==> config.mk <==
export PLATFORM = asap7
export DESIGN_NAME = mcp3008_sample_rx_flat
export DESIGN_NICKNAME = d
export VERILOG_FILES = /design/src/rtl/mcp3008_pkg.sv /design/src/rtl/mcp3008_sample_rx_if.sv /design/src/rtl/mcp3008_sample_fifo.sv /design/src/rtl/mcp3008_sample_rx.sv /design/src/flat_wrapper.sv
export SDC_FILE = /design/constraint.sdc
export NUM_CORES = 1
export LEC_CHECK = 0
export BUFFER_PORTS_ARGS = -buffer_cell BUFx4_ASAP7_75t_R
export CAP_MARGIN = 25
export CORE_ASPECT_RATIO = 0.8
export CORE_MARGIN = 0.75
export CORE_UTILIZATION = 38
export CORNER = TC
export DETAILED_ROUTE_END_ITERATION = 7
export PLACE_DENSITY_LB_ADDON = 0.05
export SLEW_MARGIN = 20
export SYNTH_ARGS = -nofsm -noshare
export SYNTH_HDL_FRONTEND = slang
export SYNTH_SLANG_ARGS = --single-unit
==> constraint.sdc <==
# times in ps, capacitances in fF
create_clock -name clk -period 340 [get_ports clk]
set_input_delay 102 -clock clk [delete_from_list [all_inputs] [get_ports clk]]
set_output_delay 102 -clock clk [all_outputs]
set_load 2 [all_outputs]
==> src/rtl/mcp3008_pkg.sv <==
// ---------------------------------------------------------------------------
// mcp3008_pkg
// Shared constants and types for the MCP3008 sample receiver.
//   SAMPLE_W        : conversion result width (B9..B0)
//   FIFO_DEPTH      : number of buffered samples
//   FRAME_EDGES     : sclk rising edges in a well-formed frame
//   NULL_EDGE       : rising edge that carries the null bit
//   FIRST_DATA_EDGE : rising edge that carries B9
//   rx_state_t      : receiver FSM states
// ---------------------------------------------------------------------------
package mcp3008_pkg;

  localparam int SAMPLE_W   = 10;
  localparam int FIFO_DEPTH = 4;
  localparam int EDGE_CNT_W = 5;

  // Edge numbers are typed to the counter width so comparisons stay width-clean.
  localparam logic [EDGE_CNT_W-1:0] FRAME_EDGES     = 5'd24;
  localparam logic [EDGE_CNT_W-1:0] NULL_EDGE       = 5'd14;
  localparam logic [EDGE_CNT_W-1:0] FIRST_DATA_EDGE = 5'd15;
  localparam logic [EDGE_CNT_W-1:0] EDGE_CNT_MAX    = 5'd31;

  typedef enum logic [1:0] {
    IDLE  = 2'd0,
    SHIFT = 2'd1,
    DONE  = 2'd2
  } rx_state_t;

  // True for the edges whose miso value belongs to the sample (B9..B0).
  function automatic logic is_data_edge(input logic [EDGE_CNT_W-1:0] e);
    return (e >= FIRST_DATA_EDGE) && (e <= FRAME_EDGES);
  endfunction

endpackage

==> src/rtl/mcp3008_sample_rx_if.sv <==
// ---------------------------------------------------------------------------
// mcp3008_sample_rx_if
// Valid/ready sample stream leaving the receiver.
//   sample_data  : head sample B9..B0
//   sample_valid : a sample is available
//   sample_ready : consumer accepts the head sample
// Modports: master (receiver side), slave (consumer side).
// ---------------------------------------------------------------------------
interface mcp3008_sample_rx_if;
  import mcp3008_pkg::*;

  logic [SAMPLE_W-1:0] sample_data;
  logic                sample_valid;
  logic                sample_ready;

  modport master (output sample_data, output sample_valid, input sample_ready);
  modport slave  (input sample_data, input sample_valid, output sample_ready);

endinterface

==> src/rtl/mcp3008_sample_fifo.sv <==
// ---------------------------------------------------------------------------
// mcp3008_sample_fifo
// Synchronous FIFO with a combinational head read.
//   clk, rst_n : clock, async active-low reset
//   push/wdata : write request and data
//   pop        : read request (ignored when empty)
//   rdata      : head entry, zero while empty
//   full/empty : occupancy flags
//   drop       : push refused because full with no simultaneous pop
// A push into a full FIFO is accepted when a pop happens in the same cycle.
// ---------------------------------------------------------------------------
module mcp3008_sample_fifo #(
  parameter int WIDTH = 10,
  parameter int DEPTH = 4
) (
  input  logic             clk,
  input  logic             rst_n,
  input  logic             push,
  input  logic [WIDTH-1:0] wdata,
  input  logic             pop,
  output logic [WIDTH-1:0] rdata,
  output logic             full,
  output logic             empty,
  output logic             drop
);

  localparam int PTR_W = (DEPTH > 1) ? $clog2(DEPTH) : 1;
  localparam int CNT_W = $clog2(DEPTH + 1);

  logic [WIDTH-1:0] mem [DEPTH];
  logic [PTR_W-1:0] wr_ptr, rd_ptr;
  logic [CNT_W-1:0] count;
  logic             push_ok, pop_ok;

  assign full    = (count == CNT_W'(DEPTH));
  assign empty   = (count == '0);
  assign pop_ok  = pop && !empty;
  assign push_ok = push && (!full || pop_ok);
  assign drop    = push && full && !pop_ok;

  function automatic logic [PTR_W-1:0] ptr_inc(input logic [PTR_W-1:0] p);
    return (p == PTR_W'(DEPTH - 1)) ? '0 : p + 1'b1;
  endfunction

  // NOTE: the storage array has no reset; only pointers and count do. The head
  // output is masked to zero while empty, so stale contents are never visible.
  always_ff @(posedge clk) begin
    if (push_ok) mem[wr_ptr] <= wdata;
  end

  assign rdata = empty ? '0 : mem[rd_ptr];

  always_ff @(posedge clk or negedge rst_n) begin
    if (!rst_n) begin
      wr_ptr <= '0;
      rd_ptr <= '0;
      count  <= '0;
    end else begin
      if (push_ok) wr_ptr <= ptr_inc(wr_ptr);
      if (pop_ok)  rd_ptr <= ptr_inc(rd_ptr);
      case ({push_ok, pop_ok})
        2'b10:   count <= count + 1'b1;
        2'b01:   count <= count - 1'b1;
        default: count <= count;
      endcase
    end
  end

endmodule

==> src/rtl/mcp3008_sample_rx.sv <==
// ---------------------------------------------------------------------------
// mcp3008_sample_rx
// Passive receiver for MCP3008 conversion frames. Watches the SPI lines the
// host drives, extracts B9..B0 from rising sclk edges 15..24 of each frame and
// buffers samples in a 4-entry FIFO.
//   clk, rst_n   : system clock, async active-low reset
//   sclk_in      : SPI clock (async)
//   cs_n_in      : SPI chip select, active low (async)
//   miso_in      : MCP3008 DOUT (async)
//   smp          : sample stream (master modport)
//   frame_err    : one-cycle pulse for a malformed frame
//   overflow     : sticky, a valid sample was dropped on a full FIFO
//   overflow_clr : synchronous clear of overflow (a same-cycle drop wins)
// Build option: define MCP3008_RX_NULL_CHECK_EN to reject frames whose null
// bit (edge 14) is 1.
// ---------------------------------------------------------------------------
module mcp3008_sample_rx
  import mcp3008_pkg::*;
(
  input  logic                clk,
  input  logic                rst_n,
  input  logic                sclk_in,
  input  logic                cs_n_in,
  input  logic                miso_in,
  mcp3008_sample_rx_if.master smp,
  output logic                frame_err,
  output logic                overflow,
  input  logic                overflow_clr
);

  // Synchronizers and edge detection.
  logic [1:0] sclk_sync, cs_sync, miso_sync;
  logic       sclk_q, cs_q;
  logic [1:0] settle;
  logic       armed;
  logic       sclk_s, cs_s, miso_s;
  logic       sclk_rise, cs_fall, cs_rise;

  assign sclk_s = sclk_sync[1];
  assign cs_s   = cs_sync[1];
  assign miso_s = miso_sync[1];

  assign sclk_rise = !sclk_q && sclk_s;
  assign cs_fall   = cs_q && !cs_s;
  assign cs_rise   = !cs_q && cs_s;

  // NOTE: sequential state uses non-blocking assignments only, so every flop
  // samples the pre-edge value of its neighbours (essential in a shift chain).
  always_ff @(posedge clk or negedge rst_n) begin
    if (!rst_n) begin
      sclk_sync <= 2'b11;
      cs_sync   <= 2'b11;
      miso_sync <= 2'b00;
      sclk_q    <= 1'b1;
      cs_q      <= 1'b1;
      settle    <= 2'b00;
      armed     <= 1'b0;
    end else begin
      sclk_sync <= {sclk_sync[0], sclk_in};
      cs_sync   <= {cs_sync[0], cs_n_in};
      miso_sync <= {miso_sync[0], miso_in};
      sclk_q    <= sclk_s;
      cs_q      <= cs_s;
      settle    <= {settle[0], 1'b1};
      // The synchronizers come out of reset reading cs_n high. If reset was
      // released mid-frame that would fake a falling edge, so capture is only
      // armed once the real pin has been seen deasserted.
      if (settle[1] && cs_s) armed <= 1'b1;
    end
  end

  // Frame capture FSM.
  rx_state_t                 state;
  logic [EDGE_CNT_W-1:0]     edge_cnt, edge_nxt;
  logic [SAMPLE_W-1:0]       shift_reg;
  logic                      push_q;
  logic                      frame_ok;
`ifdef MCP3008_RX_NULL_CHECK_EN
  logic                      null_bit;
`endif

  assign edge_nxt = (edge_cnt == EDGE_CNT_MAX) ? edge_cnt : edge_cnt + 1'b1;

`ifdef MCP3008_RX_NULL_CHECK_EN
  assign frame_ok = (edge_cnt == FRAME_EDGES) && !null_bit;
`else
  assign frame_ok = (edge_cnt == FRAME_EDGES);
`endif

  // The verdict is taken on the cs_n rise so the push and frame_err pulse
  // land in the DONE cycle; the FIFO then shows the sample one cycle later.
  always_ff @(posedge clk or negedge rst_n) begin
    if (!rst_n) begin
      state     <= IDLE;
      edge_cnt  <= '0;
      shift_reg <= '0;
      push_q    <= 1'b0;
      frame_err <= 1'b0;
`ifdef MCP3008_RX_NULL_CHECK_EN
      null_bit  <= 1'b0;
`endif
    end else begin
      push_q    <= 1'b0;
      frame_err <= 1'b0;
      case (state)
        IDLE: begin
          if (cs_fall && armed) begin
            state     <= SHIFT;
            edge_cnt  <= '0;
            shift_reg <= '0;
`ifdef MCP3008_RX_NULL_CHECK_EN
            null_bit  <= 1'b0;
`endif
          end
        end
        SHIFT: begin
          if (cs_rise) begin
            state     <= DONE;
            push_q    <= frame_ok;
            frame_err <= !frame_ok;
          end else if (sclk_rise) begin
            edge_cnt <= edge_nxt;
`ifdef MCP3008_RX_NULL_CHECK_EN
            if (edge_nxt == NULL_EDGE) null_bit <= miso_s;
`endif
            if (is_data_edge(edge_nxt)) shift_reg <= {shift_reg[SAMPLE_W-2:0], miso_s};
          end
        end
        DONE:    state <= IDLE;
        default: state <= IDLE;
      endcase
    end
  end

  // Sample buffer.
  logic fifo_full, fifo_empty, fifo_drop, fifo_pop;

  assign fifo_pop = smp.sample_valid && smp.sample_ready;

  mcp3008_sample_fifo #(
    .WIDTH (SAMPLE_W),
    .DEPTH (FIFO_DEPTH)
  ) u_fifo (
    .clk   (clk),
    .rst_n (rst_n),
    .push  (push_q),
    .wdata (shift_reg),
    .pop   (fifo_pop),
    .rdata (smp.sample_data),
    .full  (fifo_full),
    .empty (fifo_empty),
    .drop  (fifo_drop)
  );

  assign smp.sample_valid = !fifo_empty;

  always_ff @(posedge clk or negedge rst_n) begin
    if (!rst_n) begin
      overflow <= 1'b0;
    end else if (fifo_drop) begin
      overflow <= 1'b1;
    end else if (overflow_clr) begin
      overflow <= 1'b0;
    end
  end

endmodule

==> src/flat_wrapper.sv <==
// flat-port wrapper written by rule: the top's interface ports become plain ports
module mcp3008_sample_rx_flat import mcp3008_pkg::*;
  (clk, rst_n, sclk_in, cs_n_in, miso_in, frame_err, overflow, overflow_clr, smp_sample_data, smp_sample_valid, smp_sample_ready);
  mcp3008_sample_rx_if smp_i ();
  input  logic clk;
  input  logic rst_n;
  input  logic sclk_in;
  input  logic cs_n_in;
  input  logic miso_in;
  output logic frame_err;
  output logic overflow;
  input  logic overflow_clr;
  output wire logic [$bits(smp_i.sample_data)-1:0] smp_sample_data;
  output wire logic [$bits(smp_i.sample_valid)-1:0] smp_sample_valid;
  input wire logic [$bits(smp_i.sample_ready)-1:0] smp_sample_ready;
  assign smp_sample_data = smp_i.sample_data;
  assign smp_sample_valid = smp_i.sample_valid;
  assign smp_i.sample_ready = smp_sample_ready;
  mcp3008_sample_rx u_core (.clk(clk), .rst_n(rst_n), .sclk_in(sclk_in), .cs_n_in(cs_n_in), .miso_in(miso_in), .smp(smp_i), .frame_err(frame_err), .overflow(overflow), .overflow_clr(overflow_clr));
endmodule
==> results of run 1 <==
-- worst max path at each step --
stage	startpoint	endpoint	slack, ps	cells past startpoint
detailed placement	smp_sample_ready	u_core.u_fifo.mem[1][0]	35	6
CTS	u_core.u_fifo.rd_ptr[0]	smp_sample_data[1]	-34	5
floorplan	u_core.u_fifo.count[0]	smp_sample_data[0]	47	5
global route	u_core.u_fifo.rd_ptr[0]	smp_sample_data[1]	-52	5
finish	u_core.u_fifo.rd_ptr[0]	smp_sample_data[0]	-40	5
global placement	smp_sample_ready	u_core.u_fifo.mem[1][0]	37	6
-- stage by stage --
stage          utilization, %  total power [mW]  worst slack [ps]
2_1_floorplan               -             0.483              47.0
5_1_grt                  43.2             0.756             -52.0
3_5_place_dp             41.7             0.552              34.6
3_3_place_gp             41.7             0.550              36.8
4_1_cts                  42.9             0.720             -33.9
6_report                 43.2             0.726             -40.1
-- cell usage in the layout, fill, tap and decap left out, types with 7 or more instances in the layout --
| master | n |
|---|---|
| DFFHQNx1 | 40 |
| BUFx4 | 29 |
| NAND2x1 | 43 |
| AO21x1 | 7 |
| OAI21x1 | 14 |
| OA21x2 | 37 |
| TIEHIx1 | 39 |
| NOR2x1 | 7 |
| AOI21x1 | 22 |
| AND2x2 | 25 |
| INVx1 | 41 |
| DFFASRHQNx1 | 38 |
| OA211x2 | 22 |
| AND3x1 | 10 |
| BUFx3 | 9 |
| OR4x1 | 10 |
-- logic make-up (layout without fill, tap and decap cells) --
family                 count (synthesis)  count (layout)  synth area share (%)
flip-flops                            78              78                  48.6
AO/OA/AOI/OAI                        110             110                  23.2
other                                  1              39                0.0816
XOR/XNOR                               3               3                 0.898
AND/OR/NAND/NOR                      111             112                  19.0
buffers and inverters                 73              92                  8.24
-- per-layer routing --
metal	up-vias	global-route usage [%]	routed length, um
M7	-	0	0
M6	0	0	0
M5	0	1.65	14
M4	17	2.97	56
M3	85	12.5	454
M2	1845	17.0	444
M1	1310	-	-
-- area by class of cell --
cell class / instances / area share (%)
tie: 39 / 2.83
clock inverter: 5 / 0.678
clock buffer: 11 / 1.99
sequential: 78 / 43.3
tap: 78 / 3.78
timing repair buffer: 31 / 5.28
inverter: 45 / 3.39
multi-input combinational: 225 / 38.8
-- power by group --
part,internal [mW],switching (mW)
sequential,0.248,0.0126
combinational,0.152,0.146
clock,0.0695,0.0977
-- timing repair --
| action | in CTS | in global routing |
|---|---|---|
| hold buffers | 0 | 0 |
| endpoints found under the setup margin | 11 | 11 |
| gates cloned | 0 | 2 |
| pin swaps | 0 | 1 |
| gates resized for setup | 3 | 2 |
| setup buffers | 0 | 1 |
| endpoints found under the hold margin | 0 | 0 |
==> impl_metrics.py, run 1 <==
metrics = {
    "setup_path": {
        "regToRegSetupSlack_ps": 48,
        "worstPathArrival_ps": 278,
        "worstReg2RegEnd": "u_core.u_fifo.mem[1][0]",
        "path_class": "reg -> out",
        "path_max_fanout": 16,
        "ff2ff_path_depth": 6,
        "max_stage_delay_ps": 72,
        "cp_num_buf_inv": 2,
        "worstPathCellList": "BUFx10, NAND2x1, OA211x2, OA21x2, BUFx4",
        "worstPathRequired_ps": 238,
        "start_kind": "flop",
        "slowest_stage": "DFFASRHQNx1",
        "crit_family": "flip-flops",
        "cp-end-kind": "output pin",
        "r2r_start": "u_core.u_fifo.count[2]",
    },
    "logic_synthesis": {
        "syn_area_per_cell_um2": 0.143,
        "ys_types": 33,
        "synth_cells": 376,
        "synthTopCellsByArea": "DFFASRHQNx1 27%, DFFHQNx1 22%, NAND2x1 7.3%",
        "post-synth-top-area-fraction_pct": 26.9,
        "ys_seq_area_share_pct": 48.6,
        "synthFlopType": "DFFHQNx1",
        "synth_common_cells": "45 x NAND2x1, 42 x INVx1, 40 x DFFHQNx1, 38 x DFFASRHQNx1, 37 x OA21x2",
        "syn-cell-area_um2": 53.6,
        "async_reset_ff_share_pct": 48.7,
        "yosysMostFrequentCell": "NAND2x1",
        "yosys_warnings": 1,
        "synth_area_leader_cell": "DFFASRHQNx1",
        "ys_ff_latch": 78,
    },
    "hold_path": {
        "min_path_cells": 1,
        "min_from": "miso_in",
        "min_path_type": "in -> reg",
        "holdPathEnd": "u_core.miso_sync[0]",
    },
    "floorplanning": {
        "dieWidth_um": 14.8,
        "dieArea_um2": 179,
        "pin_count": 20,
        "rows": 39,
        "core-area_um2": 139,
        "die-height_um": 12.1,
        "start_util_pct": 38.5,
    },
    "routing": {
        "totalWireLength_um": 968,
        "vias": 3257,
        "wl_per_cell_um": 1.89,
        "drc_errors": 0,
        "ant_nets": 0,
        "drt_first_pass_iters": 3,
        "vias_per_cell": 6.36,
        "drt_first_iter_violations": 91,
    },
    "layout": {
        "stdcell_area_um2": 60.2,
        "fin_cells": 512,
        "n_fill_cell": 730,
        "diodes": 0,
        "drive_above_1_share_pct": 33.6,
        "seq_area_um2": 26.1,
        "nNetsFinal": 436,
        "largest_reg_flops": 40,
        "multi_input_area_um2": 23.3,
        "area_growth_pct": 12.3,
    },
    "timing": {
        "fin_crit_sh_pct": 112,
        "whs_ps": 41.5,
        "fin_crit_ps": 380,
        "finalSetupTns_ps": -377,
        "worst_slack_ps": -40.1,
        "slew_headroom_pct": 62.0,
        "worst_pin_slew_ps": 122,
        "max_freq_mhz": 2630,
        "finalHoldViolations": 0,
        "setup_viol_count_final": 10,
        "slew_violations": 0,
        "fin_skew_ps": 4.25,
        "rsz0062_at_grt": "yes",
    },
    "pwr": {
        "p_per_area_nw_per_um2": 12100,
        "leakage_nw": 51.4,
        "ir_worst_vdd_v": 0.00324,
    },
    "place": {
        "dp_hpwl_um": 633,
        "place_area_um2": 58.1,
        "gp_congestion": 0.516,
        "placed_cells": 493,
        "portBuffers": 19,
    },
    "cts": {
        "numCtsBuffers": 9,
        "cts_tree": "done",
        "path_clk_slew_ps": 26,
        "h-tree-depth": 3,
        "cts_buffer_depth": 2,
        "clock-root-buffer": "BUFx4",
        "insertion_delay_ps": 65,
        "cts_sinks": 78,
    },
    "run_status": {
        "status": "complete, but fails checks",
        "violations": "setup timing",
    },
    "global_route": {
        "grt_pass1_wl_mm": 1.51,
        "grt_max_degree": 39,
        "grt_usage_pct": 6.89,
        "grt_pass1_vias": 3010,
        "grt_overflow": 0,
    },
    "flow_run": {
        "cap_viol_max_count": 0,
    },
}
Power figures use the tool's default switching activity.
==> inputs of run 2 (changes only) <==
--- a/config.mk
+++ b/config.mk
@@ -12,6 +12,7 @@
 export CORE_UTILIZATION = 38
 export CORNER = TC
 export DETAILED_ROUTE_END_ITERATION = 7
+export MAX_ROUTING_LAYER = M5
 export PLACE_DENSITY_LB_ADDON = 0.05
 export SLEW_MARGIN = 20
 export SYNTH_ARGS = -nofsm -noshare
==> constraint.sdc (replaced) <==
# times in ps, capacitances in fF
create_clock -name clk -period 445 [get_ports clk]
set_input_delay 133.5 -clock clk [delete_from_list [all_inputs] [get_ports clk]]
set_output_delay 133.5 -clock clk [all_outputs]
set_load 2 [all_outputs]
==> run 2 against run 1 <==
  * Critical path depth did not move
  * Count of clock-buffer cells in the layout rose by 2
  * Largest cell class unchanged
  * Flip-flop and latch count did not move
  * The flow now finishes without violations
  * Die area did not move
  * Worst setup slack improved by 71 ps
  * Power fell by 23%
  * Critical path type unchanged
  * Hold slack improved by 4.6 ps
==> impl_metrics.py, run 2 (synthesized netlist as in run 1, its figures left out) <==
metrics = {
    "run_status": {
        "status": "completed",
    },
    "cts": {
        "cts_tree": "done",
        "numCtsBuffers": 9,
        "ctsHoldBuffers": 0,
        "path_clk_slew_ps": 25,
        "clock-root-buffer": "BUFx4",
        "cts_buffer_depth": 2,
        "insertion_delay_ps": 64,
        "ctsResizeCount": 0,
        "cts_setup_buffers": 0,
        "h-tree-depth": 3,
        "cts_sinks": 78,
    },
    "hold_path": {
        "min_path_type": "reg -> reg",
        "min_from": "u_core.sclk_sync[0]",
        "min_path_cells": 1,
        "holdPathEnd": "u_core.sclk_sync[1]",
    },
    "pwr": {
        "switchingPower_mw": 0.187,
        "leakage_nw": 50.6,
        "power_frac_seq_pct": 35.7,
        "p_per_area_nw_per_um2": 9390,
        "clockPowerShare_pct": 27.0,
        "ir_worst_vdd_v": 0.00235,
        "p_int_mw": 0.372,
        "swShare_pct": 33.5,
        "finalPower_mw": 0.560,
        "comb_power_share_pct": 37.3,
    },
    "layout": {
        "seq_area_um2": 26.1,
        "area_growth_pct": 11.3,
        "final_common_cell": "NAND2x1",
        "drive_above_1_share_pct": 31.9,
        "multi_input_area_um2": 23.1,
        "diodes": 0,
        "layout_common_cells": "45 x NAND2x1, 42 x INVx1, 40 x DFFHQNx1, 39 x TIEHIx1, 38 x DFFASRHQNx1",
        "nNetsFinal": 429,
        "largest_reg_flops": 40,
        "n_fill_cell": 730,
    },
    "setup_path": {
        "worstPathRequired_ps": 312,
        "worstPathArrival_ps": 281,
        "ff2ff_path_depth": 5,
        "path_class": "reg -> out",
        "path_max_fanout": 41,
        "slowest_stage": "DFFASRHQNx1",
        "start_kind": "flop",
        "worstReg2RegEnd": "u_core.u_fifo.mem[1][8]",
        "regToRegSetupSlack_ps": 140,
        "r2r_start": "u_core.u_fifo.count[2]",
        "worstPathCellList": "BUFx6f, NAND2x1, OA211x2, OA21x2, BUFx4",
        "max_stage_delay_ps": 61,
        "cp-end-kind": "output pin",
    },
    "routing": {
        "wl_per_cell_um": 1.79,
        "ant_nets": 0,
        "totalWireLength_um": 906,
        "vias": 3209,
        "drt_first_iter_violations": 101,
        "vias_per_cell": 6.35,
        "drt_first_pass_iters": 3,
        "drc_errors": 0,
    },
    "timing": {
        "fin_skew_ps": 3.99,
        "worst_pin_slew_ps": 174,
        "rsz0062_at_grt": "no",
        "finalHoldViolations": 0,
        "setup_viol_count_final": 0,
        "finalSetupTns_ps": 0,
        "slew_violations": 0,
        "slew_headroom_pct": 45.7,
        "fin_crit_ps": 414,
        "fin_crit_sh_pct": 93.1,
        "max_freq_mhz": 2410,
    },
    "floorplanning": {
        "start_util_pct": 38.5,
        "dieArea_um2": 179,
        "pin_count": 20,
        "die-height_um": 12.1,
        "dieWidth_um": 14.8,
        "rows": 39,
        "core-area_um2": 139,
    },
    "global_route": {
        "grt_pass1_vias": 2960,
        "grt_pass1_wl_mm": 1.48,
        "grt_overflow": 0,
        "grt_max_degree": 42,
        "grt_usage_pct": 8.73,
    },
    "flow_run": {
        "cap_viol_max_count": 0,
    },
    "place": {
        "gp_congestion": 0.545,
        "dp_hpwl_um": 617,
        "portBuffers": 19,
    },
}
==> run 2: cell type report <==
cell class	count	area share, %
tie cells	39	2.86
well taps	78	3.81
repair buffers	25	4.23
flip-flops and latches	78	43.7
inverters	45	3.40
multi-input cells	224	38.7
clock buffers	13	2.91
clock inverters	3	0.416
==> run 2: worst max-delay path: cells and delay by family (launching register included) <==
kind	cells	cell delay [ps]
DFF	1	61
and+or+nand+nor	1	15
buffers and inverters	2	63
AOI/OAI and AO/OA	2	62
==> run 2: per-stage QoR <==
step / setup WS [ps] / util, % / area [um^2] / hold WS (ps) / cells
2_1_floorplan: 121 / - / 55.3 / 46.6 / 414
3_3_place_gp: 71.1 / 41.4 / 57.7 / 46.7 / 489
3_5_place_dp: 68.9 / 41.4 / 57.7 / 47.0 / 489
4_1_cts: 31.8 / 42.8 / 59.6 / 46.0 / 505
5_1_grt: 17.8 / 42.8 / 59.6 / 46.2 / 505
6_report: 30.9 / 42.8 / 59.6 / 46.1 / 505
==> run 2: per-layer routing <==
| metal | track usage [%] | up-vias | wire, um |
|---|---|---|---|
| M1 | - | 1295 | - |
| M2 | 16.1 | 1813 | 420 |
| M3 | 12.4 | 80 | 429 |
| M4 | 2.41 | 21 | 37 |
| M5 | 2.11 | 0 | 20 |
| M6 | - | 0 | 0 |
| M7 | - | - | 0 |
==> run 2: worst max path at each step <==
stage / from / end / slack [ps] / depth (start not counted)
floorplan: u_core.u_fifo.count[0] / smp_sample_data[0] / 121 / 5
global placement: smp_sample_ready / u_core.u_fifo.mem[1][0] / 71 / 5
detailed placement: smp_sample_ready / u_core.u_fifo.mem[1][2] / 69 / 5
CTS: u_core.u_fifo.rd_ptr[0] / smp_sample_data[3] / 32 / 5
global route: u_core.u_fifo.rd_ptr[0] / smp_sample_data[2] / 18 / 5
finish: u_core.u_fifo.rd_ptr[0] / smp_sample_data[2] / 31 / 5
==> run 2: power by group through the flow <==
stage          clock network, mW  registers [mW]  logic (mW)
2_1_floorplan                  0           0.202       0.168
3_3_place_gp                   0           0.207       0.212
3_5_place_dp                   0           0.207       0.212
4_1_cts                    0.155           0.200       0.212
5_1_grt                    0.162           0.201       0.220
6_report                   0.151           0.200       0.209
==> inputs of run 3 (changes only) <==
--- a/config.mk
+++ b/config.mk
@@ -9,7 +9,7 @@
 export CAP_MARGIN = 25
 export CORE_ASPECT_RATIO = 0.8
 export CORE_MARGIN = 0.75
-export CORE_UTILIZATION = 38
+export CORE_UTILIZATION = 55
 export CORNER = TC
 export DETAILED_ROUTE_END_ITERATION = 7
 export MAX_ROUTING_LAYER = M5
==> constraint.sdc (replaced) <==
# times in ps, capacitances in fF
create_clock -name clk -period 355 [get_ports clk]
set_input_delay 106.5 -clock clk [delete_from_list [all_inputs] [get_ports clk]]
set_output_delay 106.5 -clock clk [all_outputs]
set_load 2 [all_outputs]
==> run 3 against run 2 <==
  * The flow now finishes with violations (setup timing)
  * Global-route usage grew 2.9 points
  * Routed wire length shrank 4.0%
  * Sequential power grew 25%
  * Cell count shrank 1.6%
  * Highest routed layer unchanged
==> impl_metrics.py, run 3 (synthesized netlist as in run 1, its figures left out) <==
metrics = {
    "setup_path": {
        "worstPathArrival_ps": 269,
        "worstPathRequired_ps": 249,
        "cp-end-kind": "output pin",
        "path_class": "reg -> out",
        "regToRegSetupSlack_ps": 87,
        "start_kind": "flop",
        "path_max_fanout": 8,
    },
    "routing": {
        "vias_per_cell": 6.71,
        "wl_per_cell_um": 1.75,
        "drt_first_pass_iters": 2,
        "drt_first_iter_violations": 93,
        "totalWireLength_um": 870,
        "drc_errors": 0,
        "ant_nets": 0,
        "vias": 3333,
    },
    "timing": {
        "fin_skew_ps": 3.89,
        "finalHoldViolations": 0,
        "worst_pin_slew_ps": 124,
        "fin_crit_ps": 375,
        "slew_headroom_pct": 61.3,
        "fin_crit_sh_pct": 106,
        "slew_violations": 0,
        "setup_viol_count_final": 10,
        "max_freq_mhz": 2670,
        "rsz0062_at_grt": "yes",
        "worst_slack_ps": -20.2,
        "whs_ps": 45.7,
    },
    "hold_path": {
        "min_path_type": "reg -> reg",
    },
    "pwr": {
        "leakage_nw": 54.0,
        "ir_worst_vdd_v": 0.00882,
        "p_per_area_nw_per_um2": 12100,
    },
    "floorplanning": {
        "core-area_um2": 95.2,
        "rows": 32,
        "pin_count": 20,
        "die-height_um": 10.3,
        "dieArea_um2": 129,
        "dieWidth_um": 12.5,
        "start_util_pct": 56.3,
    },
    "layout": {
        "area_growth_pct": 14.4,
        "largest_reg_flops": 40,
        "diodes": 0,
        "final_common_cell": "INVx1",
        "nNetsFinal": 435,
        "drive_above_1_share_pct": 35.8,
        "fin_cells": 497,
        "layout_common_cells": "42 x INVx1, 40 x DFFHQNx1, 39 x TIEHIx1, 38 x DFFASRHQNx1, 37 x OA21x2",
    },
    "cts": {
        "path_clk_slew_ps": 25,
        "ctsHoldBuffers": 0,
        "h-tree-depth": 3,
        "insertion_delay_ps": 64,
        "clock-root-buffer": "BUFx4",
        "numCtsBuffers": 9,
        "cts_tree": "done",
        "cts_sinks": 78,
        "cts_buffer_depth": 2,
    },
    "run_status": {
        "status": "complete, but fails checks",
        "violations": "setup timing",
    },
    "flow_run": {
        "cap_viol_max_count": 0,
    },
    "place": {
        "portBuffers": 19,
        "placed_cells": 477,
        "dp_hpwl_um": 586,
        "gp_congestion": 0.574,
    },
    "global_route": {
        "grt_pass1_wl_mm": 1.48,
        "grt_usage_pct": 11.6,
        "grt_pass1_vias": 3124,
        "grt_overflow": 0,
        "grt_max_degree": 39,
    },
}
## run 3: final timing paths
path,endpoint,cells after the start,from
max,smp_sample_data[4],6,u_core.u_fifo.rd_ptr[0]
min,u_core.cs_sync[1],1,u_core.cs_sync[0]
max reg2reg,u_core.shift_reg[3],5,u_core.edge_cnt[4]
min reg2reg,u_core.cs_sync[1],1,u_core.cs_sync[0]
max in group asynchronous,u_core.cs_sync[0],1,rst_n
min in group asynchronous,u_core.edge_cnt[1],1,rst_n
## run 3: repair_timing
item | in CTS | in global routing
setup buffers | 1 | 0
resized for setup | 40 | 3
endpoints found under the setup margin | 11 | 10
cloned | 3 | 0
pin swaps | 23 | 22
## run 3: critical path, cell delays in order, from the launching register on
cell and delay (ps):
DFFASRHQNx1 62, BUFx6f 27, BUFx12f 23, NAND2x2 9
OA211x2 37, OA21x2 26, BUFx6f 17
## run 3: report_power, final
group	total, mW	switching, mW	internal [mW]
Combinational	0.330	0.152	0.178
Sequential	0.250	0.0127	0.238
Clock	0.162	0.0976	0.0642
## run 3: area by class of cell
cell class              instances  area, um^2
multi-input cells             224        23.8
tie cells                      39        1.71
repair buffers                 31        4.16
inverters                      45        2.03
well taps                      64        1.87
clock buffers                  10        1.09
clock inverters                 6       0.554
flip-flops and latches         78        26.1
fillers                       501        33.9
## run 3: through the flow
stage / setup WS (ps) / TNS [ps] / util [%] / cell area [um^2] / power [mW]
floorplan: 57.5 / 0 / - / 55.3 / 0.463
global placement: 48.7 / 0 / 60.4 / 57.5 / 0.521
detailed placement: 47.6 / 0 / 60.4 / 57.5 / 0.523
CTS: -19.5 / -170 / 64.2 / 61.1 / 0.743
global route: -27.9 / -252 / 64.4 / 61.3 / 0.765
finish: -20.2 / -170 / 64.4 / 61.3 / 0.742
## run 3: per-layer routing
metal	part of all wire (%)	wire length [um]	vias to the layer above	GRT usage (%)
M1	-	-	1307	-
M2	42	363	1862	22.4
M3	49	424	142	16.8
M4	7.6	66	22	2.70
M5	1.7	15	0	2.12
M6	0	0	0	-
M7	0	0	-	-
